==> config.mk <==
export PLATFORM = ihp-sg13g2
export DESIGN_NAME = fetch_stage
export DESIGN_NICKNAME = d
export VERILOG_FILES = /design/src/rtl/fetch_stage_pkg.sv /design/src/rtl/fetch_stage_next_pc_sel.sv /design/src/rtl/fetch_stage.sv
export SDC_FILE = /design/constraint.sdc
export NUM_CORES = 1
export LEC_CHECK = 0
export CAP_MARGIN = 20
export CORE_AREA = 18 18 140 143
export DETAILED_ROUTE_END_ITERATION = 8
export DIE_AREA = 0 0 158 161
export DONT_BUFFER_PORTS = 1
export PLACE_DENSITY = 0.81
export RECOVER_POWER = 100
export SLEW_MARGIN = 20
export SYNTH_ARGS = -nofsm -noshare
export SYNTH_HDL_FRONTEND = slang
export SYNTH_SLANG_ARGS = --single-unit
export TNS_END_PERCENT = 100
==> constraint.sdc <==
create_clock -name clk -period 1.8 [get_ports clk]
set_input_delay 0 -clock clk [delete_from_list [all_inputs] [get_ports clk]]
set_output_delay 0 -clock clk [all_outputs]
set_load 0.01 [all_outputs]
==> src/rtl/fetch_stage_pkg.sv <==
// Shared encodings and defaults for the instruction-fetch stage.
package fetch_stage_pkg;
  // PCSrc encodings produced by the control decoder
  localparam logic [1:0] PCSRC_SEQ    = 2'd0;
  localparam logic [1:0] PCSRC_BRANCH = 2'd1;
  localparam logic [1:0] PCSRC_JUMP   = 2'd2;
  localparam logic [1:0] PCSRC_JR     = 2'd3;

  // sll $0,$0,0 -- the bubble instruction
  localparam logic [31:0] NOP_INSTR        = 32'h0000_0000;
  localparam logic [31:0] RESET_PC_DEFAULT = 32'h0040_0000;

  // Redirect targets are always forced to a word boundary
  function automatic logic [31:0] word_align(input logic [31:0] a);
    return a & 32'hFFFF_FFFC;
  endfunction
endpackage

==> src/rtl/fetch_stage_next_pc_sel.sv <==
// Combinational next-PC selection: PC+4, ID jump target and the
// prioritised redirect (EX branch > stall > flush > ID jump > sequential).
module next_pc_sel
  import fetch_stage_pkg::*;
(
  input  logic [31:0] pc,
  input  logic        id_valid,
  input  logic [25:0] id_jidx,
  input  logic [3:0]  id_pc_hi,
  input  logic [1:0]  id_pcsrc,
  input  logic [31:0] id_rs_data,
  input  logic        stall_if,
  input  logic        flush_if,
  input  logic        ex_branch_taken,
  input  logic [31:0] ex_branch_target,
  output logic [31:0] pc_plus4,
  output logic [31:0] next_pc,
  output logic        bubble,
  output logic        hold
);
  logic        jump_req;
  logic [31:0] jump_target;

  // Jump target from the instruction sitting in ID; branches (PCSrc 1) resolve in EX
  always_comb begin
    jump_req    = id_valid && ((id_pcsrc == PCSRC_JUMP) || (id_pcsrc == PCSRC_JR));
    jump_target = (id_pcsrc == PCSRC_JR) ? word_align(id_rs_data)
                                         : {id_pc_hi, id_jidx, 2'b00};
  end

  // Priority select; a stall holds PC, so a pending jump waits for the unstalled cycle
  always_comb begin
    pc_plus4 = pc + 32'd4;
    next_pc  = pc_plus4;
    bubble   = 1'b0;
    hold     = 1'b0;
    if (ex_branch_taken) begin
      next_pc = word_align(ex_branch_target);
      bubble  = 1'b1;
    end else if (stall_if) begin
      next_pc = pc;
      hold    = 1'b1;
    end else if (flush_if) begin
      bubble  = 1'b1;
    end else if (jump_req) begin
      next_pc = jump_target;
      bubble  = 1'b1;
    end
  end
endmodule

==> src/rtl/fetch_stage.sv <==
// Instruction-fetch stage: PC register and IF/ID pipeline register.
module fetch_stage
  import fetch_stage_pkg::*;
#(
  parameter logic [31:0] RESET_PC = RESET_PC_DEFAULT
) (
  input  logic        clk,
  input  logic        rst_n,
  output logic [31:0] imem_addr,
  input  logic [31:0] imem_rdata,
  input  logic        stall_if,
  input  logic        flush_if,
  input  logic [1:0]  id_pcsrc,
  input  logic [31:0] id_rs_data,
  input  logic        ex_branch_taken,
  input  logic [31:0] ex_branch_target,
  output logic [31:0] id_instr,
  output logic [31:0] id_pc_plus4,
  output logic        id_valid
);
  logic [31:0] pc_q, pc_d;
  logic [31:0] instr_q, instr_d;
  logic [31:0] pc4_q, pc4_d;
  logic        valid_q, valid_d;
  logic [31:0] pc_plus4, next_pc;
  logic        bubble, hold;

  next_pc_sel u_sel (
    .pc               (pc_q),
    .id_valid         (valid_q),
    .id_jidx          (instr_q[25:0]),
    .id_pc_hi         (pc4_q[31:28]),
    .id_pcsrc         (id_pcsrc),
    .id_rs_data       (id_rs_data),
    .stall_if         (stall_if),
    .flush_if         (flush_if),
    .ex_branch_taken  (ex_branch_taken),
    .ex_branch_target (ex_branch_target),
    .pc_plus4         (pc_plus4),
    .next_pc          (next_pc),
    .bubble           (bubble),
    .hold             (hold)
  );

  // IF/ID next value: hold, squash to bubble, or capture the fetched word
  always_comb begin
    pc_d    = next_pc;
    instr_d = instr_q;
    pc4_d   = pc4_q;
    valid_d = valid_q;
    if (!hold) begin
      if (bubble) begin
        instr_d = NOP_INSTR;
        pc4_d   = 32'h0;
        valid_d = 1'b0;
      end else begin
        instr_d = imem_rdata;
        pc4_d   = pc_plus4;
        valid_d = 1'b1;
      end
    end
  end

  // PC and IF/ID registers with asynchronous reset
  always_ff @(posedge clk or negedge rst_n) begin
    if (!rst_n) begin
      pc_q    <= RESET_PC;
      instr_q <= NOP_INSTR;
      pc4_q   <= 32'h0;
      valid_q <= 1'b0;
    end else begin
      pc_q    <= pc_d;
      instr_q <= instr_d;
      pc4_q   <= pc4_d;
      valid_q <= valid_d;
    end
  end

  assign imem_addr   = pc_q;
  assign id_instr    = instr_q;
  assign id_pc_plus4 = pc4_q;
  assign id_valid    = valid_q;
endmodule

==> results of run 1 <==
[power by group through the flow]
stage / Clock [W] / Sequential (W) / Combinational, W
after floorplan: 0 / 0.00305 / 0.000293
after global placement: 0 / 0.00310 / 0.000319
after detailed placement: 0 / 0.00311 / 0.000331
after CTS: 0.00120 / 0.00308 / 0.000516
after global routing: 0.00129 / 0.00310 / 0.000611
final: 0.00120 / 0.00308 / 0.000568
[worst register-to-register path: stages (launching register included)]
cell and delay [ps]:
dfrbpq_1 270, nand4_1 180, buf_1 180, nor2_1 170, nand2_1 110, xor2_1 140, a221oi_1 150, dlygate4sd3_1 390
[cell families after synthesis]
kind of cell,Yosys count
AO/OA/AOI/OAI,158
XOR/XNOR,26
buffers and inverters,98
flip-flops,93
multiplexers,28
other,1
AND/OR/NAND/NOR,154
[through the flow]
| step | hold slack, ps | power, W | cell area (um^2) | instances |
|---|---|---|---|---|
| 2_1_floorplan | 86.15 | 0.003348 | 9190 | 561 |
| 3_3_place_gp | 91.71 | 0.003420 | 9083 | 554 |
| 3_5_place_dp | 94.71 | 0.003437 | 9083 | 554 |
| 4_1_cts | -221.8 | 0.004798 | 11340 | 687 |
| 5_1_grt | 12.31 | 0.004996 | 11380 | 693 |
| 6_report | -5.715 | 0.004848 | 11380 | 693 |
[registers in the layout, indices dropped and copies added (netlist names)]
name / cells
imem_addr: 30
id_valid: 1
id_instr: 32
id_pc_plus4: 30
[cells in the final DEF (no fill, tap or decap), drive strengths merged, types with 2 or more instances in the layout]
cell         instances
a21o                17
a21oi               19
a221oi              10
a22oi               58
and2                 9
and3                 5
and4                 2
buf                 64
dfrbpq              93
dlygate4sd3        114
inv                 52
mux2                28
nand2               48
nand2b               2
nand3               14
nand3b               5
nand4               14
nor2                33
nor2b                7
nor3                 7
nor4                 4
o21ai               54
or2                  3
tielo                4
xnor2               11
xor2                15
[routing by layer]
metal / part of all wire (%) / up-vias / track usage (%)
Metal1: - / 2300 / -
Metal2: 50 / 2424 / 34.95
Metal3: 42 / 350 / 19.67
Metal4: 8.3 / 0 / 0.4541
Metal5: 0 / - / 0
[area by class of cell]
| cell class | count | area [um^2] | area share (%) |
|---|---|---|---|
| Sequential cell | 93 | 4556 | 40.05 |
| Multi-Input combinational cell | 366 | 3910 | 34.37 |
| Timing Repair Buffer | 161 | 2206 | 19.39 |
| Clock buffer | 17 | 391.9 | 3.445 |
| Inverter | 49 | 266.7 | 2.344 |
| Tie cell | 4 | 29.03 | 0.2552 |
| Clock inverter | 3 | 16.33 | 0.1435 |
[final timing paths]
check	startpoint	endpoint	slack, ps	cells past startpoint
max	imem_addr[4]	imem_addr[9]	100	7
min	ex_branch_taken	imem_addr[12]	-6	3
max reg2reg	imem_addr[4]	imem_addr[9]	100	7
min reg2reg	id_pc_plus4[15]	id_pc_plus4[15]	320	2
max in group asynchronous	rst_n	imem_addr[11]	430	2
min in group asynchronous	rst_n	id_instr[28]	1300	2
[timing repair]
| action | CTS | global route |
|---|---|---|
| setup endpoints to repair | 0 | 3 |
| setup buffers | 0 | 4 |
| hold buffers | 113 | 2 |
| hold endpoints to repair | 155 | 93 |
| resized for setup | 0 | 2 |
==> impl_results.md, run 1 <==
* Run status: finished with violations
* Failing checks: hold timing, capacitance limit, fanout limit
* Post-synth top cells: dfrbpq_1 (93), a22oi_1 (58), o21ai_1 (54)
* Drt wl/cell at 36.87 um
* TNS Setup at 0 ps
* Worst path slowest cell: dlygate4sd3_1
* Final hold vios at 3
* # IOs at 200
* Max-cap violations at 1
* Multiplexer share of the synthesized area at 5.562%
* Core Area at 14,690 um^2
* GRT Util Overall at 13.39%
* Antenna cell count at 0
* Pin count of the biggest net entering global routing at 94
* LEAKAGE at 309.0 nW
* Final #Nets at 795
* WL Metal4 at 2115 um
* Area contributors post-synth: dfrbpq_1 (50%), a22oi_1 (6.9%), mux2_1 (5.3%), o21ai_1 (5.3%), nand2_1 (3.8%)
* Critical path's largest stage delay at 390 ps
* Period utilisation layout at 94.67%
* Setup CP Type: register to register
* Simple logic cell fraction of the synthesized area at 14.85%
* Final design utilization at 77.45%
* Pwr Density at 426.2 nW/um^2
* DRT iter0 DRCs at 552
* # setup viols final at 0
* Drt via density at 7.322
* Mean post-synth cell area at 16.43 um^2
* Cells after synthesis at 558
* Clk pwr share at 24.7%
* Metal3 wire len at 10,730 um
* Dpl ws at 257.1 ps
* Seq/Total Area, Yosys at 49.71%
* Total number of vias at 5,074
* N_taps at 0
* H-tree depth at 4
* Global-route wire length before repair at 37,800 um
* Initial antenna violation count at 0
* Largest buffer count on any clock path at 2
* Compound-cell area share of the yosys netlist at 18.09%
* WL Metal2 at 12,700 um
* Die Ht at 161 um
* Critical path required time at 2020 ps
* Dpl hpwl at 17,200 um
* Max-fanout violation count at 2
* Vias in the first global route at 4,784
* Area delta synth->final at 24.08%
* Post-route ant nets at 0
* Sw frac at 19.06%
* Worst min path class: input port to register
* Count leader, synth: dfrbpq_1
* Mapped cell area at 9168 um^2
* Die area at 25,440 um^2
* Layout fillers at 537
* Max Freq at 586.9 MHz
* Internal power at 0.003924 W
* Slew @ Worst Pin at 1257 ps
* Layout cell share with drive strength beyond 1 at 3.608%
* DRC Markers at 0
* Critical Path, Cell by Cell: nand4_1 > buf_1 > nor2_1 > nand2_1 > xor2_1 > a221oi_1 > dlygate4sd3_1
* Die width at 158 um
* Min Hold Slack at -5.715 ps
* Initial Util at 62.41%
* Root Buffer: buf_4
* IO buf count at 0
* Slew Viols, Final at 0
* Largest family of logic cells by synthesized area: compound AO/OA/AOI/OAI gates
* Synth unique cells at 34
* CP delay by family, top: buffers and inverters
* Comb pwr share at 11.7%
* Synth Register Bits at 93
* # clock sinks at 93
* Crit-path max FO at 6
* Synth top area share at 49.71%
* Clock skew at 4.349 ps
* Clock Pin Slew Worst Setup and Hold Paths at 40 ps
* CTS tree: built
* Final worst setup slack at 96.02 ps
* Total Wirelength at 25,550 um
* Seq pwr share at 63.6%
* Synth area leader: dfrbpq_1
* Synth Flop Type: dfrbpq_1
* Rel. slew slack at 49.86%
* TritonCTS buffer count at 17
* GRT Residual Overflow at 0
* First-pass detailed-route iteration total at 4
* CP Data Arrival Time at 1930 ps
* Skew-Pair Late Insertion Delay at 340 ps
* Synth warn at 1
* Row count at 32
* Period minus WS final at 1704 ps
* XOR/XNOR Fraction of Synth Area at 4.117%
* Max VDD drop at 0.01244 V
* Worst Path Buf+Inv at 2
* GP Congestion at 0.5871
* Worst setup EP type: register
* Sw power at 0.0009243 W
* Type of origin of the critical path: register
Note: power is estimated with default switching activity, not from simulation.
==> run 2, diff against run 1 <==
- ABC_AREA: not set -> 1
- CAP_MARGIN: 20 -> not set
- CORE_AREA: 18 18 140 143 -> 18 18 138 141
- DIE_AREA: 0 0 158 161 -> 0 0 156 159
==> run 2 against run 1 <==
  * Clock power increased by 11%
  * Worst setup slack worse by 700 ps
  * Worst hold slack better by 120 ps
  * Critical path type unchanged
  * Utilization grew 6.2 points
  * Area after synthesis is 4.6% lower
  * Count of clock-buffer cells in the layout up 12
  * Clock skew grew 3.1 ps
  * Global-route usage increased by 2.6 points
  * The run ends with capacitance limit, fanout limit, setup timing unresolved
  * Synthesized cell count increased by 7.2%
  * Sequential cell count stayed put
==> impl_results.md, run 2 <==
* Run status: finished with violations
* Failing checks: capacitance limit, fanout limit, setup timing
* DRC Markers at 0
* Area post-placement at 9159 um^2
* Final design utilization at 83.60%
* Total Wirelength at 29,800 um
* Seq/Total Area, Yosys at 52.11%
* N_taps at 0
* Root Buffer: buf_4
* CP Data Arrival Time at 2610 ps
* # IOs at 200
* H-tree depth at 4
* Slew Viols, Final at 0
* GRT Residual Overflow at 0
* Reg-to-reg setup timing slack at -610 ps
* Max FFs per register at 32
* Layout cell share with drive strength beyond 1 at 8.137%
* Global-route wire length before repair at 43,940 um
* Most frequent cells in the layout: nand2_1 (146), buf_1 (125), dlygate4sd3_1 (122), dfrbpq_1 (90), inv_1 (73)
* RSZ-0062 raised after global routing: yes
* Vias in the first global route at 5,666
* Area contributors post-synth: dfrbpq_1 (52%), nand2_1 (13%), o21ai_1 (6.8%), inv_1 (4.6%), a22oi_1 (4.2%)
* Antenna cell count at 0
* Mapped cell area at 8744 um^2
* Mean post-synth cell area at 14.62 um^2
* Power Total at 0.005107 W
* Synth top area share at 52.11%
* Initial antenna violation count at 0
* Slew @ Worst Pin at 1279 ps
* Drt wl/cell at 35.14 um
* Max VDD drop at 0.01216 V
* Core Area at 14,460 um^2
* Count leader, synth: nand2_1
* Clock skew at 7.402 ps
* Die width at 156 um
* Skew-Pair Late Insertion Delay at 350 ps
* Pin count of the biggest net entering global routing at 94
* GRT Util Overall at 15.94%
* Synth area leader: dfrbpq_1
* Total number of vias at 5,950
* Critical path required time at 2010 ps
* # setup viols final at 26
* First-pass detailed-route iteration total at 5
* Pwr Density at 422.6 nW/um^2
* DRT iter0 DRCs at 565
* Period utilisation layout at 133.7%
* Drt via density at 7.017
* Max-fanout violation count at 2
* Final hold vios at 0
* Finished Cell Area at 12,090 um^2
* Max Freq at 415.5 MHz
* # clock sinks at 93
* Clock Pin Slew Worst Setup and Hold Paths at 40 ps
* Synth unique cells at 24
* Row count at 32
* Die area at 24,800 um^2
* Commonest non-fill, non-tap cell in the layout: nand2_1
* LEAKAGE at 265.7 nW
* Period minus WS final at 2407 ps
* WL Metal2 at 14,060 um
* IO buf count at 0
* Largest buffer count on any clock path at 2
* Post-synth top cells: nand2_1 (156), dfrbpq_1 (93), inv_1 (74)
* Setup CP Type: register to register
* Synth warn at 1
* Dpl hpwl at 16,650 um
* Area delta synth->final at 38.22%
* Synth Flop Type: dfrbpq_1
* Die Ht at 159 um
* GP Congestion at 0.5663
* Rel. slew slack at 48.98%
* Post-route ant nets at 0
* Worst min path class: input port to register
* Dpl ws at -295.6 ps
* Final #Nets at 938
* Crit-path max FO at 3
* TritonCTS buffer count at 17
* Cells after synthesis at 598
* Type of origin of the critical path: register
* CTS tree: built
* Initial Util at 60.48%
* Synth Register Bits at 93
* Metal3 wire len at 11,400 um
* Final worst setup slack at -606.6 ps
* Max-cap violations at 1
* Worst setup EP type: register
* WL Metal4 at 4229 um
-- run 2: repair_timing --
action	in CTS	in global routing
hold buffers	121	2
endpoints found under the hold margin	157	93
pin swaps	5	20
gates resized for setup	13	22
setup buffers	73	18
endpoints found under the setup margin	19	51
-- run 2: per-stage QoR --
stage	instances	setup TNS [ps]	hold slack (ps)
floorplan	601	-5934	97.01
global placement	649	-1986	103.2
detailed placement	649	-3339	105.0
CTS	875	-4664	-198.8
global route	848	-14280	108.8
finish	848	-10450	110.4
-- run 2: logic make-up after synthesis --
family          Yosys count  share of synthesized area [%]
compound gates          131                          14.74
xor+xnor                 17                          2.823
buf+inv                 113                          7.866
flops                    93                          52.11
other cells               1                        0.08302
simple gates            243                          22.37
-- run 2: final cells by class --
class | instances | area (um^2)
Tie cell | 4 | 29.03
Inverter | 75 | 420.9
Sequential cell | 93 | 4561
Clock inverter | 3 | 16.33
Timing Repair Buffer | 253 | 2996
Fill cell | 462 | 2371
Multi-Input combinational cell | 391 | 3583
Clock buffer | 29 | 479.0
-- run 2: report_power, final --
group / internal (W) / switching (W)
Combinational: 0.000327 / 0.000360
Sequential: 0.00296 / 0.000129
Clock: 0.000752 / 0.000581
-- run 2: worst max-delay path, cell delays in order (launching register included) --
cell and delay [ps]:
dfrbpq_2 200, nand3_1 140, nor3_2 120, nand4_1 120, buf_2 120, nor3_2 100
nand4_1 170, nor3_2 140, nand4_1 180, nor3_2 130, nand4_1 190, nor3_2 170
buf_2 120, nand2_2 50, xnor2_1 130, nor2_1 70, o21ai_1 120
-- run 2: layer usage --
layer	vias to the layer above	global-route usage [%]	share of wire, %
Metal4	16	2.607	14
Metal3	606	21.13	38
Metal1	2520	-	-
Metal2	2808	42.55	47
Metal5	-	0	0.36
-- run 2: path summary, 6_finish.rpt --
path	end	depth (start not counted)	start
max in group asynchronous	id_pc_plus4[22]	2	rst_n
min in group asynchronous	imem_addr[15]	2	rst_n
max reg2reg	imem_addr[28]	16	imem_addr[4]
min reg2reg	id_pc_plus4[2]	2	id_pc_plus4[2]
min	id_pc_plus4[29]	4	ex_branch_taken
max	imem_addr[28]	16	imem_addr[4]
